[src/rtl/parking_pkg.sv]
// Shared types and constants for the parking session controller:
// FSM state encoding, gate identifiers and default widths.
package parking_pkg;

  localparam int SLOTS_DEFAULT = 8;
  localparam int TW_DEFAULT    = 11;

  typedef enum logic [1:0] {
    IDLE  = 2'd0,
    ENTRY = 2'd1,
    EXIT  = 2'd2,
    DONE  = 2'd3
  } state_e;

  typedef enum logic {
    ENTRY_GATE = 1'b0,
    EXIT_GATE  = 1'b1
  } gate_e;

endpackage

[src/rtl/slot_priority_encoder.sv]
// Combinational lowest-index finder over the free-slot mask.
module slot_priority_encoder #(
  parameter int SLOTS  = 8,
  parameter int SLOT_W = 3
) (
  input  logic [SLOTS-1:0]  free_mask,
  output logic [SLOT_W-1:0] free_idx,
  output logic              any_free
);

  // Scan from the top down so the lowest set bit is the last one written.
  always_comb begin
    free_idx = '0;
    for (int i = SLOTS - 1; i >= 0; i--) begin
      if (free_mask[i]) begin
        free_idx = SLOT_W'(i);
      end
    end
  end

  assign any_free = |free_mask;

endmodule

[src/rtl/parking_session_ctrl.sv]
// Arbitrates entry/exit gates onto the shared timer, allocating slots with
// timestamps on entry and reporting wrapped stay durations on exit.
module parking_session_ctrl
  import parking_pkg::*;
#(
  parameter int SLOTS  = SLOTS_DEFAULT,
  parameter int SLOT_W = 3,
  parameter int TW     = TW_DEFAULT
) (
  input  logic              clk,
  input  logic              reset,
  input  logic [TW-1:0]     timer,
  input  logic              entry_req,
  output logic              entry_ack,
  output logic [SLOT_W-1:0] entry_slot,
  output logic              entry_full,
  input  logic              exit_req,
  input  logic [SLOT_W-1:0] exit_slot,
  output logic              exit_ack,
  output logic [TW-1:0]     exit_duration,
  output logic              exit_err,
  output logic [SLOTS-1:0]  occupancy,
  output logic [SLOT_W:0]   free_count,
  output logic              full,
  output logic              empty
);

  localparam int CNT_W = SLOT_W + 1;

  state_e            state_q, state_d;
  gate_e             rr_last_q, rr_last_d;
  logic [SLOTS-1:0]  occ_q, occ_d;
  logic [TW-1:0]     ts_q [SLOTS];
  logic [TW-1:0]     ts_d [SLOTS];
  logic [SLOT_W-1:0] entry_slot_q, entry_slot_d;
  logic              entry_full_q, entry_full_d;
  logic [TW-1:0]     exit_dur_q, exit_dur_d;
  logic              exit_err_q, exit_err_d;
  logic              entry_ack_q, entry_ack_d;
  logic              exit_ack_q, exit_ack_d;
  logic [CNT_W-1:0]  free_count_q, free_count_d;
  logic              full_q, full_d;
  logic              empty_q, empty_d;

  logic [SLOT_W-1:0] free_idx;
  logic              any_free;
  logic              exit_in_range;
  logic              exit_hit;
  logic [CNT_W-1:0]  occ_cnt;

  slot_priority_encoder #(
    .SLOTS  (SLOTS),
    .SLOT_W (SLOT_W)
  ) u_prio (
    .free_mask (~occ_q),
    .free_idx  (free_idx),
    .any_free  (any_free)
  );

  assign exit_in_range = (32'(exit_slot) < 32'(SLOTS));
  assign exit_hit      = exit_in_range && occ_q[exit_slot];

  always_comb begin
    state_d      = state_q;
    rr_last_d    = rr_last_q;
    occ_d        = occ_q;
    ts_d         = ts_q;
    entry_slot_d = entry_slot_q;
    entry_full_d = entry_full_q;
    exit_dur_d   = exit_dur_q;
    exit_err_d   = exit_err_q;
    entry_ack_d  = 1'b0;
    exit_ack_d   = 1'b0;

    case (state_q)
      IDLE: begin
        // rr_last only moves on contested grants, so alternation is per conflict.
        if (entry_req && exit_req) begin
          if (rr_last_q == EXIT_GATE) begin
            state_d   = ENTRY;
            rr_last_d = ENTRY_GATE;
          end else begin
            state_d   = EXIT;
            rr_last_d = EXIT_GATE;
          end
        end else if (entry_req) begin
          state_d = ENTRY;
        end else if (exit_req) begin
          state_d = EXIT;
        end
      end
      ENTRY: begin
        state_d     = DONE;
        entry_ack_d = 1'b1;
        if (any_free) begin
          occ_d[free_idx] = 1'b1;
          ts_d[free_idx]  = timer;
          entry_slot_d    = free_idx;
          entry_full_d    = 1'b0;
        end else begin
          entry_full_d = 1'b1;
        end
      end
      EXIT: begin
        state_d    = DONE;
        exit_ack_d = 1'b1;
        if (exit_hit) begin
          exit_dur_d       = timer - ts_q[exit_slot];
          occ_d[exit_slot] = 1'b0;
          exit_err_d       = 1'b0;
        end else begin
          exit_dur_d = '0;
          exit_err_d = 1'b1;
        end
      end
      DONE: begin
        state_d = IDLE;
      end
      default: begin
        state_d = IDLE;
      end
    endcase
  end

  always_comb begin
    occ_cnt = '0;
    for (int i = 0; i < SLOTS; i++) begin
      occ_cnt = occ_cnt + {{SLOT_W{1'b0}}, occ_d[i]};
    end
    free_count_d = CNT_W'(SLOTS) - occ_cnt;
    full_d       = (free_count_d == '0);
    empty_d      = (free_count_d == CNT_W'(SLOTS));
  end

  always_ff @(posedge clk) begin
    if (reset) begin
      state_q      <= IDLE;
      rr_last_q    <= EXIT_GATE;
      occ_q        <= '0;
      for (int i = 0; i < SLOTS; i++) begin
        ts_q[i] <= '0;
      end
      entry_slot_q <= '0;
      entry_full_q <= 1'b0;
      exit_dur_q   <= '0;
      exit_err_q   <= 1'b0;
      entry_ack_q  <= 1'b0;
      exit_ack_q   <= 1'b0;
      free_count_q <= CNT_W'(SLOTS);
      full_q       <= 1'b0;
      empty_q      <= 1'b1;
    end else begin
      state_q      <= state_d;
      rr_last_q    <= rr_last_d;
      occ_q        <= occ_d;
      ts_q         <= ts_d;
      entry_slot_q <= entry_slot_d;
      entry_full_q <= entry_full_d;
      exit_dur_q   <= exit_dur_d;
      exit_err_q   <= exit_err_d;
      entry_ack_q  <= entry_ack_d;
      exit_ack_q   <= exit_ack_d;
      free_count_q <= free_count_d;
      full_q       <= full_d;
      empty_q      <= empty_d;
    end
  end

  assign entry_ack     = entry_ack_q;
  assign entry_slot    = entry_slot_q;
  assign entry_full    = entry_full_q;
  assign exit_ack      = exit_ack_q;
  assign exit_duration = exit_dur_q;
  assign exit_err      = exit_err_q;
  assign occupancy     = occ_q;
  assign free_count    = free_count_q;
  assign full          = full_q;
  assign empty         = empty_q;

endmodule

[config.mk]
export PLATFORM = asap7
export DESIGN_NAME = parking_session_ctrl
export DESIGN_NICKNAME = d
export VERILOG_FILES = /design/src/rtl/parking_pkg.sv /design/src/rtl/slot_priority_encoder.sv /design/src/rtl/parking_session_ctrl.sv
export SDC_FILE = /design/constraint.sdc
export NUM_CORES = 1
export LEC_CHECK = 0
export ABC_AREA = 1
export BUFFER_PORTS_ARGS = -buffer_cell BUFx2_ASAP7_75t_R
export CAP_MARGIN = 20
export CORE_ASPECT_RATIO = 0.5
export CORE_UTILIZATION = 35
export CORNER = BC
export DETAILED_ROUTE_END_ITERATION = 8
export HOLD_SLACK_MARGIN = 5.0
export SYNTH_ARGS = -nofsm -noshare
export SYNTH_HDL_FRONTEND = slang
export SYNTH_HIERARCHICAL = 1
export SYNTH_MINIMUM_KEEP_SIZE = 0
export SYNTH_SLANG_ARGS = --single-unit
[constraint.sdc]
# times in ps, capacitances in fF
create_clock -name clk -period 520 [get_ports clk]
set_input_delay 104 -clock clk [delete_from_list [all_inputs] [get_ports clk]]
set_output_delay 104 -clock clk [all_outputs]
set_load 2 [all_outputs]
== Yosys cells after proc, flatten, opt, wreduce, memory -nomap -nowiden ==
Index checks and enable logic that the tools add are counted.

* Register bits: 123

* Add/sub/neg operators: 9
* Order comparisons: 7
* Equal/unequal tests: 5
* Mux-type cells: 34
* Bitwise gates (word level): 6
* Reductions and logical operators: 10

{| class="wikitable"
|+ Operators with widths
! operator !! count
|-
| $bwmux 88 || 1
|-
| $mux 11 || 4
|-
| $bmux 11 s3 || 1
|-
| $demux 11 s3 || 1
|-
| $mux 3 || 8
|-
| $add 4x1->4 || 4
|-
| $mux 8 || 2
|-
| $not 8->8 || 2
|-
| $pmux 8 s2 || 1
|-
| $sub 11x11->11 || 1
|-
| $and 8x8->8 || 1
|-
| $ge 4x4->1 const B || 2
|-
| $lt 3x4->1 const B || 2
|-
| $mux 1 || 8
|-
| $mux 2 || 4
|-
| $not 3->4 || 2
|-
| $or 8x8->8 || 1
|-
| $reduce_or 8->1 || 1
|-
| $demux 1 s3 || 2
|-
| $ge 3x1->1 const B || 2
|-
| $pmux 2 s3 || 1
|-
| $add 3x1->4 || 1
|-
| $eq 2x2->1 const B || 2
|-
| $eq 4x4->1 const B || 1
|-
| 12 further kinds || 16
|}

== Depth between registers and ports, before layout ==
Gate-level depths: netlist (run 1).

* Word-level depth: 25
* Depth in mapped cells: 18

== Cells and area by module ==
Netlist (run 1), hierarchy kept.

{| class="wikitable"
|+ Modules (own cells, without submodules)
! module !! instances !! cells each !! area an instance (sq um)
|-
| parking_session_ctrl || 1 || 799 || 98.240
|-
| slot_priority_encoder || 1 || 22 || 1.779
|}

== Least setup slack after synthesis (run 1) ==
OpenSTA, ideal clock, no wires.

* Path type: input to register
* Start: input port exit_slot[0]
* End: register full_q (netlist: full)
* Setup time: 15.3 ps
* Arrival: 436.5 ps
* Setup slack: 68.2 ps
* Stages: 16
* Path buffers: 3
* Path through: BUFx6f -> BUFx2 -> AND3x1 -> AO221x1 -> OAI21x1 -> BUFx3 -> NOR2x1 -> AO21x1 -> AND2x2 -> FAx1 -> OR2x2 -> FAx1 -> INVx1 -> NOR2x1 -> NOR2x1 -> AND4x1

* Cells in the longest elaborated chain, start to end: 17
* Elaborated cells between the ends (all ways): 20

{| class="wikitable"
|+ Ends and longest elaborated chain
! what !! RTL line !! source
|-
| from (decl) || parking_session_ctrl.sv:18 || <nowiki>input logic [SLOT_W-1:0] exit_slot,</nowiki>
|-
| $lt 3x4->1 (not written as such) / $ge 3x1->1 (equally long branches) || parking_session_ctrl.sv:109 || <nowiki>occ_d[exit_slot] = 1'b0;</nowiki>
|-
| $logic_and 1x1->1 (not written as such) || parking_session_ctrl.sv:109 ||
|-
| $mux 1 (not written as such) || parking_session_ctrl.sv:109 ||
|-
| $demux 1 s3 || parking_session_ctrl.sv:109 ||
|-
| $not 8->8 (no source line) || n/a ||
|-
| $and 8x8->8 (no source line) || n/a ||
|-
| $mux 8 * || parking_session_ctrl.sv:107 || <nowiki>if (exit_hit) begin</nowiki>
|-
| $pmux 8 s2 * || parking_session_ctrl.sv:75 || <nowiki>case (state_q)</nowiki>
|-
| $add 1x1->2 || parking_session_ctrl.sv:128 || <nowiki>occ_cnt = occ_cnt + {{SLOT_W{1'b0}}, occ_d[i]};</nowiki>
|-
| $add 2x1->3 || parking_session_ctrl.sv:128 ||
|-
| $add 3x1->4 || parking_session_ctrl.sv:128 ||
|-
| $add 4x1->4 (3 in series) || parking_session_ctrl.sv:128 ||
|-
| $add 4x1->4 * || parking_session_ctrl.sv:128 ||
|-
| $sub 4x4->4 * || parking_session_ctrl.sv:130 || <nowiki>free_count_d = CNT_W'(SLOTS) - occ_cnt;</nowiki>
|-
| $logic_not 4->1 * || parking_session_ctrl.sv:131 || <nowiki>full_d = (free_count_d == '0);</nowiki>
|-
| to (signal assigned) || parking_session_ctrl.sv:164 || <nowiki>full_q <= full_d;</nowiki>
|-
| to (decl) || parking_session_ctrl.sv:42 || <nowiki>logic full_q, full_d;</nowiki>
|}

Mark *: on every way between the ends. The rest lies on a longest branch, timed or not. The select of a mux whose other input is x is not followed.
A chain may end at the register's enable or synchronous reset.

== Worst setup path after layout (run 1) ==
Same ends and word-level chain as after synthesis.

==> impl_metrics.yaml, run 1 <==
placed_design:
  io_buffers: 49
  dpl.cell_count: 924
  dpl.hpwl_mm: 1.61
  pre_cts_ws_ps: 30.2
  place_congestion: 0.563
power_and_ir_drop:
  report.power.total_mw: 1.22
  static-leakage-power_nw: 74.6
  peakVddDrop_mv: 5.18
  cellPowerDensity_mw_per_mm2: 10800
timing:
  fin_ws_ps: 87.8
  max_freq_mhz: 2310
  final-setup-viol-count: 0
  relSlewSlack_pct: 59.9
  period_minus_slack_ps: 432
  finalCritPeriodShare_pct: 83.1
  finalSetupTns_ps: 0
  rsz0062_at_grt: "false"
  worst_pin_slew_ps: 128
  hold_viol_final: 0
  slew_viol_final: 0
  skew_ps: 10.2
clock_tree:
  clockBufferDepth: 2
  holdBufCountCts: 0
  postCtsSetupBuffers: 0
  h-tree-depth: 4
  cts_root_buf: "BUFx8"
  cts_resized: 0
  numCtsBuffers: 17
  clkSinkCount: 122
  clk_pin_slew_worst_paths_ps: 10
  cts_tree: "done"
  insertion_delay_ps: 64
global_routing:
  grt_pass1_wl_mm: 3.51
  grt_use_total_pct: 7.93
  first_global_vias: 6229
  grt_start_max_net_pins: 50
  overflow: 0
synthesis:
  ys_ff_latch: 122
  synth.cell_area_um2: 100
  yosys_most_used_dff: "DFFHQNx1"
  syn_area_per_cell_um2: 0.122
  syn_inst: 821
  yosysUniqueCellTypes: 35
  async_flop_share_pct: 0
  ys_seq_area_share_pct: 35.6
  ys_warn_count: 33
  syn_nets: 845
floorplan:
  die_width_um: 25.9
  die_height_um: 14.0
  start_util_pct: 36.1
  io_pins: 50
  rows: 43
  dieArea_um2: 361
  core-area_um2: 277
critical_path:
  end_kind: "flop"
  worst_ep_required_time_ps: 564
  cp.arrival_ps: 476
  criticalPathCategory: "input pin to flop"
  crit_fanout: 16
  start_kind: "input pin"
cells_and_area:
  syn_to_final_growth_pct: 12.3
  final_core_util_pct: 40.5
  final_cell_mix: "122 x DFFHQNx1, 116 x INVx1, 109 x NAND2x1"
  n_antenna_cell: 0
  nets: 881
  layout-drive-gt1-share_pct: 29.4
  regArea_um2: 35.6
  mostFrequentLayoutCell: "DFFHQNx1"
  multi_input_area_um2: 54.7
  fillCellCount: 1324
  fin_cells: 956
outcome:
  status: "complete, no violations"
routing:
  ant_nets: 0
  drt_iter0_drc: 87
  routed.top_layer: "M5"
  drc: 0
  wl_m2_mm: 1.06
  dr.pass1.iters: 3
  wl_per_cell_um: 2.44
  viasPerCell: 7.57
  routed_wl_mm: 2.33
  wl_m3_mm: 1.01
  via_count: 7236
  wl_m4_um: 212
worst_hold_path:
  hold_class: "flop to flop"
run:
  drv_cap: 0
-- flip-flops by register name (all words and copies together), names as in the netlist --
| register | count |
|---|---|
| ts_q | 88 |
| full | 1 |
| exit_duration | 11 |
| occupancy | 8 |
| free_count | 4 |
| state_q | 2 |
| exit_ack | 1 |
| entry_ack | 1 |
| rr_last_q | 1 |
| entry_slot | 3 |
| entry_full | 1 |
| exit_err | 1 |
-- final timing paths --
path                           startpoint               endpoint  cells past startpoint  slack, ps
hold / removal      ts_q[62]$_SDFFE_PP0P_  ts_q[62]$_SDFFE_PP0P_                      1         36
hold reg to reg     ts_q[62]$_SDFFE_PP0P_  ts_q[62]$_SDFFE_PP0P_                      1         36
setup reg to reg  occupancy[6]$_SDFF_PP0_        full$_SDFF_PP0_                     17         99
setup / recovery             exit_slot[0]        full$_SDFF_PP0_                     16         88
-- cells in the mapped netlist (3+ instances only) --
cell	instances	area [um2]
AOI21x1	56	6.53
AO221x1	7	1.02
BUFx6f	3	0.437
NAND2x1	109	9.54
OAI21x1	38	4.43
NAND3x1	14	2.25
INVx1	117	5.12
NOR2x1	67	5.86
DFFHQNx1	122	35.6
XOR2x2	4	0.642
FAx1	6	1.22
AO21x1	50	4.37
BUFx2	38	2.77
BUFx3	5	0.437
OR2x2	7	0.612
OA21x2	53	5.41
AND2x2	20	1.75
OR4x1	3	0.306
AND3x1	18	1.57
OA211x2	60	7.00
NAND2x2	4	0.583
BUFx4f	3	0.350
-- critical path, cell delays in order --
cell     delay (ps)
BUFx2            25
INVx3            26
OA21x2           25
AO221x1          23
OAI21x1          11
BUFx3            24
NOR2x1           13
AO21x1           18
AND2x2           19
FAx1             43
OR2x2            27
FAx1             43
INVx1            14
NOR2x1           12
NOR2x1           13
AND4x1           22
-- cells by family after synthesis --
family	synth area share (%)
AO/OA/AOI/OAI	29.5
buffers and inverters	9.75
flip-flops	35.6
adder cells (fa/ha/maj)	1.22
AND/OR/NAND/NOR	23.1
XOR/XNOR	0.802
-- routing by layer --
layer / global-route usage (%) / vias up
M5: 1.93 / 0
M7: 0 / -
M3: 14.1 / 412
M1: - / 2753
M2: 20.3 / 4020
M4: 2.51 / 51
M6: 0 / 0
-- cell type report --
| class | instances | area share, % |
|---|---|---|
| clock buffers | 25 | 7.29 |
| clock inverters | 7 | 0.558 |
| inverters | 121 | 4.80 |
| multi-input cells | 527 | 48.7 |
| flip-flops and latches | 122 | 31.7 |
| well taps | 86 | 2.23 |
| repair buffers | 68 | 4.76 |
-- metrics by stage --
step,hold WS (ps),area (um2)
after floorplan,34.7,100
after global placement,35.8,104
after detailed placement,36.3,104
after CTS,36.5,112
after global routing,38.0,112
final,36.1,112
-- report_power, final --
group / switching, mW / internal [mW]
combinational: 0.0961 / 0.0633
sequential: 0.0122 / 0.383
clock: 0.195 / 0.469
Power figures use the tool's default switching activity.
==> run 2, diff against run 1 <==
- clock period: 520 -> 380 ps (I/O delays scaled with it)
==> run 2 against run 1 <==
Sequential share of layout area is 1.0 points lower. Register-to-register slack worse by 97 ps. Worst setup slack worse by 85 ps. Cell area is 3.4% higher. Clock skew is 5.0 ps lower. Routed wire length is 3.8% higher. Cell count is 4.8% higher. Utilization is 1.4 points higher. Sequential cell count stayed put. Die area stayed put. Non-clock buffer count is 46 higher. First-iteration DRC count is 77% higher.
==> impl_metrics.yaml, run 2 (same netlist as run 1, synthesis figures left out) <==
outcome:
  status: "complete, no violations"
critical_path:
  worstPathCellList: "INVx2 > AOI21x1 > OAI21x1 > NAND2x1 > AOI21x1 > INVx1 > AND3x1 > AND3x1 > INVx1 > AND2x2 > FAx1 > OR2x2 > FAx1 > BUFx3 > INVx2 > NOR2x1 > NOR2x1 > AND4x1"
  cp.arrival_ps: 426
  cpPeakStageDelay_ps: 47
  start_kind: "flop"
  critPathTopFamily: "simple AND/OR/NAND/NOR gates"
  end_kind: "flop"
  worst_ep_required_time_ps: 428
  cp.buffers_inverters: 5
  criticalPathCategory: "flop to flop"
  crit_fanout: 4
  critPathSlowestCell: "DFFHQNx1"
global_routing:
  busiest_layer: "M2"
  use_m3_pct: 14.2
  first_global_vias: 6522
  use_m4_pct: 2.36
  grt_start_max_net_pins: 49
  grtUsagem2_pct: 21.5
  grt_pass1_wl_mm: 3.65
  overflow: 0
  grt_use_total_pct: 8.19
cells_and_area:
  syn_to_final_growth_pct: 16.2
  mostFrequentLayoutCell: "DFFHQNx1"
  largest_register: "ts_q"
  fin_cells: 1002
  largest_reg_flops: 88
  n_antenna_cell: 0
  nets: 927
  layout-drive-gt1-share_pct: 33.6
  final_cell_mix: "122 x DFFHQNx1, 113 x INVx1, 109 x NAND2x1"
  fillCellCount: 1346
timing:
  max_freq_mhz: 2650
  period_minus_slack_ps: 378
  relSlewSlack_pct: 72.1
  final-setup-viol-count: 0
  hold_viol_final: 0
  slew_viol_final: 0
  skew_ps: 5.26
  fin_ws_ps: 2.49
  rsz0062_at_grt: "true"
  finalCritPeriodShare_pct: 99.3
  worst_pin_slew_ps: 89.1
clock_tree:
  insertion_delay_ps: 60
  numCtsBuffers: 17
  cts_tree: "done"
  clk_pin_slew_worst_paths_ps: 10
  cts_root_buf: "BUFx8"
  h-tree-depth: 4
  clockBufferDepth: 2
  clkSinkCount: 122
  holdBufCountCts: 0
floorplan:
  die_width_um: 25.9
  io_pins: 50
  core-area_um2: 277
  dieArea_um2: 361
  rows: 43
  die_height_um: 14.0
  start_util_pct: 36.1
routing:
  via_count: 7545
  drt_iter0_drc: 154
  dr.pass1.iters: 4
  ant_nets: 0
  drc: 0
  wl_per_cell_um: 2.41
  routed_wl_mm: 2.42
  viasPerCell: 7.53
placed_design:
  dpl.hpwl_mm: 1.72
  io_buffers: 49
  dpl.cell_count: 965
  pre_cts_ws_ps: -35.2
  place_congestion: 0.566
power_and_ir_drop:
  peakVddDrop_mv: 6.81
  report.power.total_mw: 1.65
  cellPowerDensity_mw_per_mm2: 14200
  static-leakage-power_nw: 78.7
run:
  drv_cap: 0
worst_hold_path:
  hold_class: "flop to flop"
[run 2: layout make-up]
cell class                 count  area, um2  area share [%]
timing repair buffer         114       9.32            8.02
sequential                   122       35.6            30.6
clock buffer                  29       8.22            7.08
inverter                     121       5.44            4.68
tap                           86       2.51            2.16
clock inverter                 3      0.277           0.238
multi-input combinational    527       54.8            47.2
[run 2: metal layers]
| metal | up-vias | wire, um |
|---|---|---|
| M1 | 2846 | - |
| M3 | 426 | 1040 |
| M2 | 4211 | 1100 |
| M4 | 62 | 222 |
| M7 | - | 0 |
| M5 | 0 | 53 |
| M6 | 0 | 0 |
[run 2: report_power, final]
part | leakage [nW] | switching, mW | internal, mW
clock | 8.39 | 0.254 | 0.620
sequential | 20.0 | 0.0154 | 0.524
combinational | 50.4 | 0.137 | 0.102
total | 78.7 | 0.407 | 1.25
[run 2: final timing paths]
| kind | start | end | slack [ps] | depth (start not counted) |
|---|---|---|---|---|
| worst max-delay path | occupancy[6]$_SDFF_PP0_ | full$_SDFF_PP0_ | 2 | 18 |
| worst min-delay path | ts_q[62]$_SDFFE_PP0P_ | ts_q[62]$_SDFFE_PP0P_ | 37 | 1 |
| worst max register to register | occupancy[6]$_SDFF_PP0_ | full$_SDFF_PP0_ | 2 | 18 |
| worst min register to register | ts_q[62]$_SDFFE_PP0P_ | ts_q[62]$_SDFFE_PP0P_ | 37 | 1 |
[run 2: through the flow]
stage / utilization [%] / hold slack, ps / setup TNS [ps] / area [um2]
after floorplan: - / 34.7 / -71.8 / 101
after global placement: 38.7 / 35.5 / -228 / 107
after detailed placement: 38.7 / 35.8 / -278 / 107
after CTS: 41.8 / 36.5 / 0 / 116
after global routing: 41.9 / 37.3 / -15.5 / 116
final: 41.9 / 37.1 / 0 / 116
[run 2: timing repair]
item | CTS | global route
setup endpoints to repair | 0 | 3
setup buffers | 0 | 5
resized for setup | 0 | 2
==> run 3, diff against run 2 <==
- ABC_AREA: 1 -> 0
- PLACE_DENSITY: not set -> 0.63
==> run 3 against run 2 <==
Total power decreased by 4.1%. Worst setup slack improved by 10 ps. Cell count decreased by 10%. Clock power down 5.3%. Critical path depth decreased by 4. Routed wire length down 9.0%. Register-to-register slack better by 10 ps. Worst hold slack improved by 5.7 ps. Die area fell by 5.8%. Utilization barely moved. Sequential power down 2%. Clock-buffer cell count decreased by 3.
==> impl_metrics.yaml, run 3 <==
critical_path:
  critPathSlowestCell: "FAx1"
  crit_fanout: 5
  rrSetupSlack_ps: 13
  reg2reg_depth: 14
  end_kind: "flop"
  worstReg2RegEnd: "free_count[2]$_SDFF_PP0_"
  criticalPathCategory: "flop to flop"
  worst_ep_required_time_ps: 428
  cpPeakStageDelay_ps: 42
  worstPathCellList: "OR4x1 > OR4x2 > INVx1 > OR3x2 > INVx2 > NAND2x1 > OR3x1 > OA21x2 > FAx1 > OR2x2 > FAx1 > AND2x2 > XOR2x2 > AND2x2"
  r2r_start: "occupancy[7]$_SDFF_PP0_"
  cp.arrival_ps: 415
  start_kind: "flop"
floorplan:
  rows: 42
  die_width_um: 25.1
  io_pins: 50
  start_util_pct: 35.8
  die_height_um: 13.6
  dieArea_um2: 341
  core-area_um2: 261
power_and_ir_drop:
  intPower_mw: 1.21
  clockPowerShare_pct: 52.3
  static-leakage-power_nw: 76.2
  power.switching_uw: 374
  cellPowerDensity_mw_per_mm2: 14500
  seqPwrFrac_pct: 33.3
  switching_share_pct: 23.6
  peakVddDrop_mv: 5.37
  comb_power_share_pct: 14.4
placed_design:
  place_area_um2: 101
  dpl.hpwl_mm: 1.51
  place_congestion: 0.589
  io_buffers: 49
timing:
  timing.hold.ws_ps: 42.8
  final-setup-viol-count: 0
  worst_pin_slew_ps: 75.3
  rsz0062_at_grt: "false"
  skew_ps: 6.35
  max_freq_mhz: 2720
  finalCritPeriodShare_pct: 96.6
  slew_viol_final: 0
  period_minus_slack_ps: 367
  relSlewSlack_pct: 76.5
  hold_viol_final: 0
clock_tree:
  h-tree-depth: 4
  insertion_delay_ps: 61
  clockBufferDepth: 2
  clk_pin_slew_worst_paths_ps: 9
  clkSinkCount: 122
  cts_tree: "done"
  cts_root_buf: "BUFx8"
  numCtsBuffers: 17
synthesis:
  synth_common_cells: "122 x DFFHQNx1, 108 x OA211x2, 105 x NAND2x1, 60 x INVx1, 52 x BUFx2"
  ys_ff_latch: 122
  ys_seq_area_share_pct: 38.0
  syn_inst: 726
  syn_nets: 750
  syn_area_per_cell_um2: 0.129
  yosysTopAreaCellShare_pct: 38.0
  async_flop_share_pct: 0
  ys_warn_count: 33
  synth.cell_area_um2: 93.5
  yosys_most_used_dff: "DFFHQNx1"
  yosysUniqueCellTypes: 37
  synth_top_area_cell: "DFFHQNx1"
  yosysMostFrequentCell: "DFFHQNx1"
  synth_area_leaders: "DFFHQNx1 38%, OA211x2 13%, NAND2x1 9.8%, AND2x2 4.5%, BUFx2 4.1%"
cells_and_area:
  largest_register: "ts_q"
  final_cell_mix: "122 x DFFHQNx1, 108 x OA211x2, 103 x NAND2x1"
  fillCellCount: 1191
  final_core_util_pct: 41.9
  n_antenna_cell: 0
  largest_reg_flops: 88
  mostFrequentLayoutCell: "DFFHQNx1"
  nets: 829
  regArea_um2: 35.6
  multi_input_area_um2: 50.8
  stdcell_area_um2: 110
  layout-drive-gt1-share_pct: 46.7
  syn_to_final_growth_pct: 17.3
routing:
  wl_per_cell_um: 2.44
  drc: 0
  routed_wl_mm: 2.20
  via_count: 7033
  dr.pass1.iters: 4
  viasPerCell: 7.80
  drt_iter0_drc: 210
  ant_nets: 0
global_routing:
  first_global_vias: 6183
  grt_use_total_pct: 8.00
  overflow: 0
  grt_start_max_net_pins: 72
  grt_pass1_wl_mm: 3.38
worst_hold_path:
  min_to: "state_q[0]$_SDFFE_PP0P_"
  hold_class: "input pin to flop"
  worstHoldStart: "exit_req"
  hold_depth: 3
outcome:
  status: "complete, no violations"
run:
  drv_cap: 0
-- run 3: changes by cell type after synthesis, moves of 16 or more --
cell / previous run / this run
AND2x2: 20 / 48
AO21x1: 50 / 34
AOI21x1: 56 / 3
INVx1: 117 / 60
NOR2x1: 67 / 23
OA211x2: 60 / 108
OA21x2: 53 / 22
OAI21x1: 38 / 4
OR3x1: 1 / 28
-- run 3: power by group through the flow --
stage	combinational [mW]	clock [mW]	sequential, mW
after floorplan	0.185	0	0.539
after global placement	0.227	0	0.541
after detailed placement	0.228	0	0.541
after CTS	0.229	0.833	0.528
after global routing	0.238	0.852	0.528
final	0.229	0.828	0.527
-- run 3: cell families (layout without fill, tap and decap cells) --
group | count (synthesis) | in the layout | share of synthesized area (%)
flip-flops | 122 | 122 | 38.0
buffers and inverters | 121 | 213 | 7.94
XOR/XNOR | 16 | 16 | 2.74
AND/OR/NAND/NOR | 252 | 252 | 24.0
adder cells (fa/ha/maj) | 9 | 9 | 1.73
AO/OA/AOI/OAI | 206 | 206 | 25.6
-- run 3: what timing repair did --
item	CTS	global route
gates resized for setup	0	2
hold buffers	0	0
setup buffers	0	1
endpoints found under the setup margin	0	3
-- run 3: how the worst max path moves through the flow --
stage | start | cells after the start | end
global placement | exit_slot[1] | 14 | free_count[2]$_SDFF_PP0_
finish | occupancy[7]$_SDFF_PP0_ | 14 | free_count[2]$_SDFF_PP0_
detailed placement | exit_slot[1] | 14 | free_count[2]$_SDFF_PP0_
floorplan | exit_slot[1] | 16 | free_count[2]$_SDFF_PP0_
global route | occupancy[7]$_SDFF_PP0_ | 14 | free_count[2]$_SDFF_PP0_
CTS | occupancy[5]$_SDFF_PP0_ | 14 | free_count[2]$_SDFF_PP0_
-- run 3: critical path: cells and delay by family, from the launching register on --
family                     cells  cell delay [ps]
and+or+nand+nor                8              174
adders and majority gates      2               81
DFF                            1               38
xor gates and xnor gates       1               24
AOI/OAI and AO/OA              1               21
buffers and inverters          2               15
-- run 3: final cells by class --
cell class              count  share of cell area (%)
well taps                  84                    2.23
clock inverters             6                   0.425
flip-flops and latches    122                    32.4
repair buffers            119                    9.11
clock buffers              26                    6.91
inverters                  62                    2.57
multi-input cells         483                    46.3
-- run 3: stage by stage --
stage / std cells / power [mW] / worst slack [ps] / setup TNS, ps
floorplan: 726 / 0.724 / -45.7 / -137
global placement: 869 / 0.767 / -23.2 / -96.4
detailed placement: 869 / 0.768 / -30.6 / -140
CTS: 901 / 1.59 / 1.23 / 0
global route: 902 / 1.62 / 2.10 / 0
finish: 902 / 1.58 / 12.9 / 0
-- run 3: routing by layer --
metal  part of all wire, %  routed length, um  track usage [%]  vias to the layer above
M1                       -                  -                -                     2661
M3                      46               1000             14.9                      437
M5                     2.5                 54             2.13                        0
M6                       0                  0                0                        0
M7                       0                  0                0                        -
M4                     9.8                215             2.65                       53
M2                      42                927             19.3                     3882
